**src/rtl/if_stage.sv**
```systemverilog
// -----------------------------------------------------------------------------
// if_stage -- instruction-fetch stage of the five-stage MIPS pipeline.
//
// Holds the program counter, addresses the instruction memory with the current
// PC, and registers the fetched word together with PC+4 into the IF/ID pipeline
// register. A hazard freeze holds everything; a taken branch from the execute
// stage redirects the PC and flushes IF/ID with a bubble.
//
// Per-edge priority: rst > branch_taken > freeze > normal advance.
//
// Optional feature: define IF_STAGE_PERF_EN to add the saturating fetch_cnt and
// stall_cnt performance counters and their ports. Without it, both counters and
// ports are absent and fetch behaviour is identical.
//
// Ports:
//   clk            clock, all state updates on the rising edge
//   rst            synchronous active-high reset
//   freeze         hazard stall: hold PC and IF/ID
//   branch_taken   redirect request from execute stage
//   branch_target  byte address of the redirect target (bits [1:0] ignored)
//   imem_addr      instruction memory word index, pc[AW+1:2]
//   imem_rdata     instruction word read combinationally at imem_addr
//   pc             current PC register
//   if_id_pc       PC+4 of the instruction held in IF/ID
//   if_id_inst     instruction held in IF/ID
//   if_id_valid    IF/ID holds a real instruction
//   fetch_cnt      instructions delivered into IF/ID (IF_STAGE_PERF_EN only)
//   stall_cnt      frozen cycles (IF_STAGE_PERF_EN only)
// -----------------------------------------------------------------------------
module if_stage #(
  parameter logic [31:0] RESET_PC   = 32'h0000_0000,
  parameter int          IMEM_DEPTH = 1024,
  parameter logic [31:0] NOP_INST   = 32'h0000_0000,
  localparam int         AW         = $clog2(IMEM_DEPTH)
) (
  input  logic          clk,
  input  logic          rst,
  input  logic          freeze,
  input  logic          branch_taken,
  input  logic [31:0]   branch_target,
  output logic [AW-1:0] imem_addr,
  input  logic [31:0]   imem_rdata,
  output logic [31:0]   pc,
  output logic [31:0]   if_id_pc,
  output logic [31:0]   if_id_inst,
  output logic          if_id_valid
`ifdef IF_STAGE_PERF_EN
  ,
  output logic [31:0]   fetch_cnt,
  output logic [31:0]   stall_cnt
`endif
);

  // What the stage does on the coming edge, already resolved by priority.
  typedef enum logic [1:0] {
    ACT_RESET,
    ACT_BRANCH,
    ACT_HOLD,
    ACT_ADVANCE
  } action_e;

  action_e     act;
  logic [31:0] pc_plus4;

  // NOTE: assign the default first so every path through always_comb writes
  // act; a missing assignment on some path would infer a latch.
  always_comb begin
    act = ACT_ADVANCE;
    if (rst)               act = ACT_RESET;
    else if (branch_taken) act = ACT_BRANCH;
    else if (freeze)       act = ACT_HOLD;
  end

  // 32-bit modulo add: 32'hFFFF_FFFC wraps to 0.
  assign pc_plus4  = pc + 32'd4;

  // Truncation of the word index makes addresses beyond the memory alias.
  assign imem_addr = pc[AW+1:2];

  // NOTE: sequential state uses non-blocking assignments so every register
  // samples pre-edge values, independent of statement order.
  always_ff @(posedge clk) begin
    case (act)
      ACT_RESET: begin
        pc          <= RESET_PC;
        if_id_pc    <= 32'd0;
        if_id_inst  <= NOP_INST;
        if_id_valid <= 1'b0;
      end
      ACT_BRANCH: begin
        // The word fetched at the old PC this cycle is dropped; a bubble enters.
        pc          <= branch_target & ~32'd3;
        if_id_pc    <= 32'd0;
        if_id_inst  <= NOP_INST;
        if_id_valid <= 1'b0;
      end
      ACT_HOLD: begin
        // Freeze: every register keeps its value, so imem_addr stays put.
      end
      default: begin
        pc          <= pc_plus4;
        if_id_pc    <= pc_plus4;
        if_id_inst  <= imem_rdata;
        if_id_valid <= 1'b1;
      end
    endcase
  end

`ifdef IF_STAGE_PERF_EN
  // Counters saturate instead of wrapping so a long run never reads as small.
  always_ff @(posedge clk) begin
    if (act == ACT_RESET) begin
      fetch_cnt <= 32'd0;
      stall_cnt <= 32'd0;
    end else begin
      if (act == ACT_ADVANCE && fetch_cnt != 32'hFFFF_FFFF)
        fetch_cnt <= fetch_cnt + 32'd1;
      if (act == ACT_HOLD && stall_cnt != 32'hFFFF_FFFF)
        stall_cnt <= stall_cnt + 32'd1;
    end
  end
`endif

endmodule

```
**config.mk**
```make
export PLATFORM = asap7
export DESIGN_NAME = if_stage
export DESIGN_NICKNAME = d
export VERILOG_FILES = /design/src/rtl/if_stage.sv
export SDC_FILE = /design/constraint.sdc
export NUM_CORES = 1
export LEC_CHECK = 0
export BUFFER_PORTS_ARGS = -buffer_cell BUFx2_ASAP7_75t_R
export CAP_MARGIN = 30
export CORE_ASPECT_RATIO = 1.2
export CORE_UTILIZATION = 55
export CORNER = TC
export DETAILED_ROUTE_END_ITERATION = 10
export PLACE_DENSITY = 0.86
export SLEW_MARGIN = 20
export SYNTH_ARGS = -nofsm -noshare
export SYNTH_HDL_FRONTEND = slang
export SYNTH_SLANG_ARGS = --single-unit
```
**constraint.sdc**
```tcl
# times in ps, capacitances in fF
create_clock -name clk -period 510 [get_ports clk]
set_input_delay 102 -clock clk [delete_from_list [all_inputs] [get_ports clk]]
set_output_delay 102 -clock clk [all_outputs]
set_load 1 [all_outputs]
```
**asap7_excerpts/config.mk**
```make
# From asap7/config.mk (excerpt)
# The design's config.mk overrides what is set with ?=.
export DONT_USE_CELLS          = *x1p*_ASAP7* *xp*_ASAP7*
export DONT_USE_CELLS          += SDF* ICG*
export MIN_ROUTING_LAYER       ?= M2
export MIN_CLK_ROUTING_LAYER   ?= M4
export MAX_ROUTING_LAYER       ?= M7
```
**asap7_excerpts/tech.lef**
```lef
# From asap7/lef/asap7_tech_1x_201209.lef (excerpt)
LAYER M1
  TYPE ROUTING ;
  DIRECTION VERTICAL ;
  PITCH 0.036 ;
  WIDTH 0.018 ;
END M1
LAYER M2
  TYPE ROUTING ;
  DIRECTION HORIZONTAL ;
  WIDTH 0.018 ;
  PITCH 0.045 0.036 ;
END M2
LAYER M3
  TYPE ROUTING ;
  DIRECTION VERTICAL ;
  PITCH 0.036 ;
  WIDTH 0.018 ;
END M3
LAYER M4
  TYPE ROUTING ;
  DIRECTION HORIZONTAL ;
  PITCH 0.048 ;
  WIDTH 0.024 ;
END M4
LAYER M5
  TYPE ROUTING ;
  DIRECTION VERTICAL ;
  PITCH 0.048 ;
  WIDTH 0.024 ;
END M5
LAYER M6
  TYPE ROUTING ;
  DIRECTION HORIZONTAL ;
  PITCH 0.064 ;
  WIDTH 0.032 ;
END M6
LAYER M7
  TYPE ROUTING ;
  DIRECTION VERTICAL ;
  PITCH 0.064 ;
  WIDTH 0.032 ;
  TYPE ROUTING ;
  DIRECTION VERTICAL ;
END M7
# From asap7/lef/asap7sc7p5t_28_R_1x_220121a.lef (excerpt)
SITE asap7sc7p5t
  CLASS CORE ;
  SIZE 0.054 BY 0.270 ;
END asap7sc7p5t
```
**asap7_excerpts/setRC.tcl**
```tcl
# From asap7/setRC.tcl (excerpt)
# kohm/um and fF/um, for estimates until the routed wires are extracted.
set_layer_rc -layer M2 -resistance 4.62311E-02 -capacitance 1.84542E-01
set_layer_rc -layer M3 -resistance 3.63251E-02 -capacitance 1.53955E-01
set_layer_rc -layer M4 -resistance 2.03083E-02 -capacitance 1.89434E-01
set_layer_rc -layer M5 -resistance 1.93005E-02 -capacitance 1.71593E-01
set_layer_rc -layer M6 -resistance 1.18619E-02 -capacitance 1.76146E-01
set_layer_rc -layer M7 -resistance 1.25311E-02 -capacitance 1.47030E-01
set_wire_rc -signal -resistance 3.23151E-02 -capacitance 1.73323E-01
set_wire_rc -clock -resistance 5.13971E-02 -capacitance 1.44549E-01
```
**asap7_excerpts/cells.lib**
```liberty
/* Excerpt of the cell library that the flow read, with its values unchanged. It holds, for a
   selection of cell families, the type with the most total area after synthesis. It also covers
   part of the worst setup path after layout. Delay tables are given for some arcs of that path, cut
   to the rows and columns near its slews and loads. Where several tables fit an arc's edges, the
   slowest sets its delay; tables that set no delay on this path are left out. The other tables are
   samples, cut to their first index points. All files have the units and conditions of the first.
   Other cells, attributes and tables are omitted. */
/* asap7/lib/NLDM/asap7sc7p5t_AO_RVT_TT_nldm_211120.lib.gz */
library (asap7sc7p5t_AO_RVT_TT_nldm_211120) {
  delay_model : table_lookup;
  capacitive_load_unit (1,ff);
  leakage_power_unit : "1pW";
  time_unit : "1ps";
  voltage_unit : "1V";
  nom_temperature : 25;
  nom_voltage : 0.7;
  operating_conditions (PVT_0P7V_25C) {
    process : 1;
    temperature : 25;
    voltage : 0.7;
  }
  lu_table_template (delay_template_7x7_x1) {
    variable_1 : input_net_transition;
    variable_2 : total_output_net_capacitance;
  }
  cell (AO21x1_ASAP7_75t_R) {
    area : 0.08748;
    pin (Y) {
      direction : output;
      function : "(A1 * A2) + (B)";
      timing () {
        related_pin : "A1";
        timing_sense : positive_unate;
        timing_type : combinational;
        cell_fall (delay_template_7x7_x1) {
          index_1 ("20, 40, 80");
          index_2 ("0.72, 1.44, 2.88");
          values ( \
            "24.4273, 27.4572, 32.7291", \
            "29.9196, 33.0527, 38.3962", \
            "37.4254, 40.6912, 46.1233" \
          );
        }
      }
    }
    pin (A1) {
      direction : input;
      capacitance : 0.556025;
      rise_capacitance : 0.556025;
      fall_capacitance : 0.547479;
    }
    pin (A2) {
      direction : input;
      capacitance : 0.57002;
      rise_capacitance : 0.57002;
      fall_capacitance : 0.56961;
    }
    pin (B) {
      direction : input;
      capacitance : 0.570737;
      rise_capacitance : 0.56451;
      fall_capacitance : 0.570737;
    }
  }
  cell (AOI22x1_ASAP7_75t_R) {
    area : 0.1458;
    pin (Y) {
      direction : output;
      function : "(!A1 * !B1) + (!A1 * !B2) + (!A2 * !B1) + (!A2 * !B2)";
      timing () {
        related_pin : "B1";
        timing_sense : negative_unate;
        timing_type : combinational;
        when : "(!A1 * A2 * B2)";
        cell_rise (delay_template_7x7_x1) {
          index_1 ("5, 10, 20");
          index_2 ("0.72, 1.44");
          values ( \
            "12.5369, 15.367", \
            "13.9653, 16.807", \
            "16.6124, 19.5234" \
          );
        }
      }
    }
    pin (A1) {
      direction : input;
      capacitance : 1.07125;
      rise_capacitance : 1.07125;
      fall_capacitance : 1.05369;
    }
    pin (A2) {
      direction : input;
      capacitance : 1.20547;
      rise_capacitance : 1.20541;
      fall_capacitance : 1.20547;
    }
    pin (B1) {
      direction : input;
      capacitance : 0.977455;
      rise_capacitance : 0.977455;
      fall_capacitance : 0.976512;
    }
    pin (B2) {
      direction : input;
      capacitance : 1.12135;
      rise_capacitance : 1.10734;
      fall_capacitance : 1.12135;
    }
  }
}
/* asap7/lib/NLDM/asap7sc7p5t_INVBUF_RVT_TT_nldm_220122.lib.gz */
library (asap7sc7p5t_INVBUF_RVT_TT_nldm_211120) {
  cell (INVx1_ASAP7_75t_R) {
    area : 0.04374;
    leakage_power () {
      value : 51.1588;
    }
    pin (Y) {
      direction : output;
      function : "!A";
    }
    pin (A) {
      direction : input;
      capacitance : 0.619928;
      rise_capacitance : 0.619928;
      fall_capacitance : 0.619647;
    }
  }
}
/* asap7/lib/NLDM/asap7sc7p5t_OA_RVT_TT_nldm_211120.lib.gz */
library (asap7sc7p5t_OA_RVT_TT_nldm_211120) {
  cell (OA211x2_ASAP7_75t_R) {
    area : 0.11664;
    leakage_power () {
      value : 158.446;
    }
    pin (Y) {
      direction : output;
      function : "(A1 * B * C) + (A2 * B * C)";
    }
    pin (A1) {
      direction : input;
      capacitance : 0.488092;
      rise_capacitance : 0.483123;
      fall_capacitance : 0.488092;
    }
    pin (A2) {
      direction : input;
      capacitance : 0.516908;
      rise_capacitance : 0.516651;
      fall_capacitance : 0.516908;
    }
    pin (B) {
      direction : input;
      capacitance : 0.393812;
      rise_capacitance : 0.393812;
      fall_capacitance : 0.387549;
    }
    pin (C) {
      direction : input;
      capacitance : 0.404454;
      rise_capacitance : 0.404454;
      fall_capacitance : 0.395856;
    }
  }
}
/* asap7/lib/NLDM/asap7sc7p5t_SEQ_RVT_TT_nldm_220123.lib */
library (asap7sc7p5t_SEQ_RVT_TT_nldm_220123) {
  lu_table_template (delay_template_7x7) {
    variable_1 : input_net_transition;
    variable_2 : total_output_net_capacitance;
  }
  power_lut_template (passive_power_template_7x1) {
    variable_1 : input_transition_time;
  }
  cell (DFFHQNx1_ASAP7_75t_R) {
    area : 0.2916;
    leakage_power () {
      value : 229.737;
    }
    pin (QN) {
      direction : output;
      function : "IQN";
      timing () {
        related_pin : "CLK";
        timing_sense : non_unate;
        timing_type : rising_edge;
        cell_fall (delay_template_7x7) {
          index_1 ("20, 40");
          index_2 ("2.88, 5.76");
          values ( \
            "63.9543, 76.3841", \
            "69.5821, 82.014" \
          );
        }
      }
    }
    pin (CLK) {
      direction : input;
      capacitance : 0.474736;
      rise_capacitance : 0.474467;
      fall_capacitance : 0.474736;
      internal_power () {
        when : "(!D * !QN)";
        fall_power (passive_power_template_7x1) {
          index_1 ("5, 10, 20");
          values ( \
            "0.573837, 0.570405, 0.564506" \
          );
        }
      }
    }
    pin (D) {
      direction : input;
      capacitance : 0.558822;
      rise_capacitance : 0.558822;
      fall_capacitance : 0.555706;
    }
    ff (IQN,IQNN) {
      clocked_on : "CLK";
      next_state : "!D";
    }
  }
}
/* asap7/lib/NLDM/asap7sc7p5t_SIMPLE_RVT_TT_nldm_211120.lib.gz */
library (asap7sc7p5t_SIMPLE_RVT_TT_nldm_211120) {
  lu_table_template (delay_template_7x7_x1) {
    variable_1 : input_net_transition;
    variable_2 : total_output_net_capacitance;
  }
  cell (OR3x1_ASAP7_75t_R) {
    area : 0.08748;
    pin (Y) {
      direction : output;
      function : "(A) + (B) + (C)";
      timing () {
        related_pin : "C";
        timing_sense : positive_unate;
        timing_type : combinational;
        cell_fall (delay_template_7x7_x1) {
          index_1 ("20, 40, 80, 160");
          index_2 ("2.88, 5.76");
          values ( \
            "40.6799, 50.9759", \
            "44.4442, 54.7112", \
            "50.0861, 60.5315", \
            "58.5046, 69.3361" \
          );
        }
      }
    }
    pin (A) {
      direction : input;
      capacitance : 0.591509;
      rise_capacitance : 0.591509;
      fall_capacitance : 0.589412;
    }
    pin (B) {
      direction : input;
      capacitance : 0.553062;
      rise_capacitance : 0.541743;
      fall_capacitance : 0.553062;
    }
    pin (C) {
      direction : input;
      capacitance : 0.553348;
      rise_capacitance : 0.540973;
      fall_capacitance : 0.553348;
    }
  }
  cell (OR4x1_ASAP7_75t_R) {
    area : 0.10206;
    pin (Y) {
      direction : output;
      function : "(A) + (B) + (C) + (D)";
      timing () {
        related_pin : "C";
        timing_sense : positive_unate;
        timing_type : combinational;
        cell_fall (delay_template_7x7_x1) {
          index_1 ("80, 160");
          index_2 ("5.76, 11.52");
          values ( \
            "71.2785, 91.1183", \
            "80.9664, 101.113" \
          );
        }
      }
    }
    pin (A) {
      direction : input;
      capacitance : 0.596175;
      rise_capacitance : 0.596175;
      fall_capacitance : 0.592498;
    }
    pin (B) {
      direction : input;
      capacitance : 0.551855;
      rise_capacitance : 0.541074;
      fall_capacitance : 0.551855;
    }
    pin (C) {
      direction : input;
      capacitance : 0.547777;
      rise_capacitance : 0.537029;
      fall_capacitance : 0.547777;
    }
    pin (D) {
      direction : input;
      capacitance : 0.567232;
      rise_capacitance : 0.554792;
      fall_capacitance : 0.567232;
    }
  }
  cell (OR5x1_ASAP7_75t_R) {
    area : 0.11664;
    pin (Y) {
      direction : output;
      function : "(A) + (B) + (C) + (D) + (E)";
      timing () {
        related_pin : "A";
        timing_sense : positive_unate;
        timing_type : combinational;
        cell_fall (delay_template_7x7_x1) {
          index_1 ("20, 40, 80, 160");
          index_2 ("2.88, 5.76, 11.52, 23.04");
          values ( \
            "51.4692, 63.3391, 83.8925, 122.037", \
            "56.6735, 68.7139, 89.2753, 127.391", \
            "66.1094, 78.1715, 98.5103, 136.784", \
            "79.4528, 91.5553, 112.456, 150.986" \
          );
        }
      }
    }
    pin (A) {
      direction : input;
      capacitance : 0.516661;
      rise_capacitance : 0.516661;
      fall_capacitance : 0.515297;
    }
    pin (B) {
      direction : input;
      capacitance : 0.469667;
      rise_capacitance : 0.458156;
      fall_capacitance : 0.469667;
    }
    pin (C) {
      direction : input;
      capacitance : 0.468006;
      rise_capacitance : 0.456165;
      fall_capacitance : 0.468006;
    }
    pin (D) {
      direction : input;
      capacitance : 0.468636;
      rise_capacitance : 0.457041;
      fall_capacitance : 0.468636;
    }
    pin (E) {
      direction : input;
      capacitance : 0.505944;
      rise_capacitance : 0.493509;
      fall_capacitance : 0.505944;
    }
  }
}
```
Word level (Yosys, flattened, before mapping)
Cells that the tools add are included.

storage, ports and cells
  logic and storage cells = 16
  register bits = 97
  output and inout port bits = 107
  input port bits = 68

cells by class
  reductions and logical operators = 2
  $add $sub $neg = 1
  muxes and demuxes = 7
  equality and inequality tests = 2

operators with widths
  operator                                        number
  one-hot mux 32 bit (2 select lines)             2
  one-hot mux 32 bit (3 select lines)             1
  adder 32 x 3 -> 32 bit (second input constant)  1
  2-to-1 mux 2 bit                                2
  == test 2 x 1 -> 1 bit (second input constant)  1
  == test 2 bit (second input constant)           1
  zero test 2 bit                                 1
  one-hot mux 1 bit (2 select lines)              1
  OR reduction 2 bit                              1
  2-to-1 mux 1 bit                                1

Logic depth before layout (Yosys ltp)
  word-level depth = 6
  depth in mapped cells = 6
  gate-level depth less buffers = 5

Worst setup path after synthesis
OpenSTA, ideal clock, no wires.

  path kind = register -> register
  start point = reg pc[2]
  end point = reg pc[26]
  cell stages (with the launch flop) = 7
  setup slack = 215.0 ps
  arrival time = 274.6 ps
  data required time = 489.6 ps
  cells stage by stage = DFFHQNx1 > OR5x1 > BUFx6f > OR4x1 > OR3x1 > AOI211x1 > AO221x1

on the way
  longest elaborated chain between the ends = 2

RTL lines
  element                              RTL line  RTL
  start, declared                      43        output logic [31:0] pc,
  start signal, assigned               92        pc <= branch_target & ~32'd3;
  start signal, assigned               101       pc <= pc_plus4;
  adder 32 x 3 -> 32 bit               75        assign pc_plus4 = pc + 32'd4;
  one-hot mux 32 bit (3 select lines)  83        case (act)

Every way passes these cells.
A chain may end at the register's enable or synchronous reset.

Final worst setup path
  start point = reg pc[2]
  end point = reg pc[30]

The elaborated chain is that of the path after synthesis.

Use of the excerpt's cells after synthesis
instances and area
  cell type         number  area (um^2)
  DFFHQNx1          93      27.119
  OA211x2           43      5.016
  INVx1             100     4.374
  AO21x1            25      2.187
  OR3x1             24      2.100
  OR4x1             12      1.225
  AOI22x1           8       1.166
  OR5x1             4       0.467
  other types (23)  205     20.441
  all cells         514     64.094

Worst setup path after layout, arc by arc
With extracted wires. A load is pins plus wire; the timer also models wire resistance, so a delay can differ from the table's value at that load.

start of the path
  path kind = register -> register
  clock arrival at the launching flip-flop = 63.9 ps

arc by arc
  cell type  arc        edges         input wire delay (ps)  slew at the input (ps)  fanout  output load (fF)  arc delay (ps)  arrival at the output (ps)
  DFFHQNx1   CLK -> QN  rise -> fall  0.0                    26.5                    6       5.01              74.6            138.5
  OR5x1      A -> Y     fall -> fall  0.6                    51.1                    12      9.81              84.8            223.9
  OR4x1      C -> Y     fall -> fall  1.9                    82.5                    7       7.00              75.2            301.0
  OR3x1      C -> Y     fall -> fall  1.5                    59.7                    5       4.18              51.6            354.1
  AO21x1     A1 -> Y    fall -> fall  0.6                    37.1                    1       1.02              30.4            385.0
  AOI22x1    B1 -> Y    fall -> rise  0.1                    14.3                    1       0.79              15.4            400.5

end of the path
  arrival time = 400.6 ps
  data required time = 561.0 ps
  setup slack = 160.4 ps

==> reports/metrics.cfg <==
[clock_tree]
cts_setup_buffers=0
clk_pin_slew_ps=27
cts_resized=0
cts_buffer_depth=2
cts.htree.levels=3
cts_buffers=9
clockRootBuffer=BUFx4
cts.sinks=93
holdBufCountCts=0
cts_tree=done
clk_latency_ps=65

[finish]
multi_input_area_um2=29.20
final_core_util_pct=68.49
area_delta_synth_final_pct=21.93
fillers=600
layout.nets=722
drive_gt1_share_pct=47.34
final_area_um2=78.15
regArea_um2=27.12
n_antenna_cell=0

[synthesis]
synthTopCellsByCount=100 x INVx1, 93 x DFFHQNx1, 45 x OR2x2
yosys_warnings=1
yosysUniqueCellTypes=31
yosysSeqAreaShare_pct=42.31
yosysMostFrequentCell=INVx1
asyncSetResetFlopFracSynth_pct=0
netlist_instances=514
synth_top_area_share_pct=42.31
yosysTopAreaCell=DFFHQNx1
synth_ff_type=DFFHQNx1
ys_ff_latch=93
avgSynthCellArea_um2=0.1247
netlist_area_um2=64.09
synthTopCellsByArea=DFFHQNx1 42%, OA211x2 7.8%, INVx1 6.8%, OR2x2 6.1%, BUFx2 5.0%

[detailed_routing]
m4_wirelength_um=206
route.m3.wl_um=685
drt_wl_total_mm=1.441
m2Wirelength_um=485
wl_per_cell_um=1.934
num_vias=5131
drc=0
ant_nets=0
viasPerCell=6.887
drt-initial-drc-count=107
firstDrtPassIters=4

[global_routing]
grt_overflow=0
grt_pass1_vias=4856
track_usage_pct=10.53
grt_pass1_wl_mm=2.252
grt_max_degree=53

[floorplanning]
core_area_um2=114.1
dieWidth_um=11.85
die_h_um=13.83
start_util_pct=56.17
die_area_um2=163.9
rows=43
top_level_ports=175

[power]
leakage_nw=71.55
power_density_mw_per_mm2=5830
ir_worst_vdd_mv=3.679

[timing]
relSlewSlack_pct=49.37
worst_pin_slew_ps=162.0
fin_skew_ps=4.728
setup_viol=0
fin_crit_sh_pct=68.55
fin_setup_tns_ps=0
finalHoldViolCount=0
slew_viol_final=0
rsz0062_at_grt=false
period_needed_ps=349.6
timing.fmax_mhz=2860

[worst_setup_path]
crit_start=pc[2]$_DFFE_PN_
startpoint_type=flip-flop
cp-end-kind=flip-flop
worstPathArrival_ps=401
r2r_slack_ps=160
crit_type=flip-flop to flip-flop
r2r_end=pc[30]$_DFFE_PN_
cp_max_fo=12
crit_path_end=pc[30]$_DFFE_PN_
worstRegToRegCells=5
r2r_start=pc[2]$_DFFE_PN_
crit_required_ps=561

[placement]
io_buffer_count=168
routabilityCongestion=0.5537
place_area_um2=75.95
dp_hpwl_mm=1.085

[run_status]
status=finished, final reports clean

[min_path]
min_path_type=flip-flop to flip-flop

[flow_run]
cap_violations=0

==> worst min path at each step <==
| stage | start | to | depth (start not counted) | slack [ps] |
|---|---|---|---|---|
| 2_1_floorplan | if_id_pc[21]$_SDFFCE_PP0N_ | if_id_pc[21]$_SDFFCE_PP0N_ | 1 | 51 |
| 3_3_place_gp | if_id_pc[21]$_SDFFCE_PP0N_ | if_id_pc[21]$_SDFFCE_PP0N_ | 1 | 52 |
| 3_5_place_dp | if_id_pc[21]$_SDFFCE_PP0N_ | if_id_pc[21]$_SDFFCE_PP0N_ | 1 | 53 |
| 4_1_cts | branch_target[7] | pc[7]$_DFFE_PN_ | 2 | 52 |
| 5_1_grt | branch_target[7] | pc[7]$_DFFE_PN_ | 2 | 49 |
| 6_report | if_id_pc[21]$_SDFFCE_PP0N_ | if_id_pc[21]$_SDFFCE_PP0N_ | 1 | 52 |
==> worst max-delay path: stages, from the launching register on <==
cell      delay [ps]
DFFHQNx1          75
OR5x1             85
OR4x1             75
OR3x1             52
AO21x1            30
AOI22x1           15
==> state kept, by name, indices dropped and copies added (netlist names) <==
register and count:
if_id_inst 32, if_id_pc 30, pc 30, if_id_valid 1
==> layer usage <==
layer	up-vias	GRT usage, %	share of wire (%)
M1	1983	-	-
M2	2683	22.31	34
M3	386	20.69	48
M4	79	5.054	14
M5	0	3.682	4.3
M6	0	0	0
M7	-	0	0
==> placed cells by master, fill, tap and decap left out, drive strengths merged, types with 5 or more instances in the layout <==
cell type	n
OA21	6
NAND2	15
OR4	12
OR2	45
OA211	43
AO32	12
AO221	10
INV	101
DFFHQN	93
AOI22	8
AO21	25
AOI21	5
AND2	19
OR3	24
OAI21	14
XNOR2	9
AND3	9
BUF	186
==> metrics by stage <==
stage | hold slack, ps | cells | total power (W) | setup slack, ps
2_1_floorplan | 50.57 | 517 | 0.0002896 | 215.0
3_3_place_gp | 52.46 | 729 | 0.0003114 | 109.7
3_5_place_dp | 52.58 | 729 | 0.0003126 | 107.3
4_1_cts | 51.82 | 745 | 0.0004571 | 163.4
5_1_grt | 48.68 | 745 | 0.0004676 | 152.9
6_report | 52.06 | 745 | 0.0004556 | 160.4
==> power by group <==
group | switching (W) | total [W] | internal (W)
logic | 0.0000322 | 0.0000691 | 0.0000369
clock network | 0.0000714 | 0.000152 | 0.0000808
registers | 0.00000831 | 0.000234 | 0.000226
total | 0.000112 | 0.000456 | 0.000344
==> logic make-up (layout without fill, tap and decap cells) <==
logic type             after synthesis  count (layout)  synth area share [%]
other                                1               4               0.06824
flip-flops                          93              93                 42.31
AO/OA/AOI/OAI                      132             132                 24.09
AND/OR/NAND/NOR                    133             133                 18.95
XOR/XNOR                            10              10                 2.525
buffers and inverters              145             287                 12.06
==> cell type report <==
| class | instances | share of cell area [%] |
|---|---|---|
| Tie cell | 4 | 0.2239 |
| Inverter | 100 | 5.597 |
| Multi-Input combinational cell | 275 | 37.37 |
| Tap cell | 86 | 3.209 |
| Clock buffer | 15 | 2.724 |
| Timing Repair Buffer | 171 | 16.08 |
| Sequential cell | 93 | 34.70 |
| Clock inverter | 1 | 0.09328 |
Power figures use the tool's default switching activity.
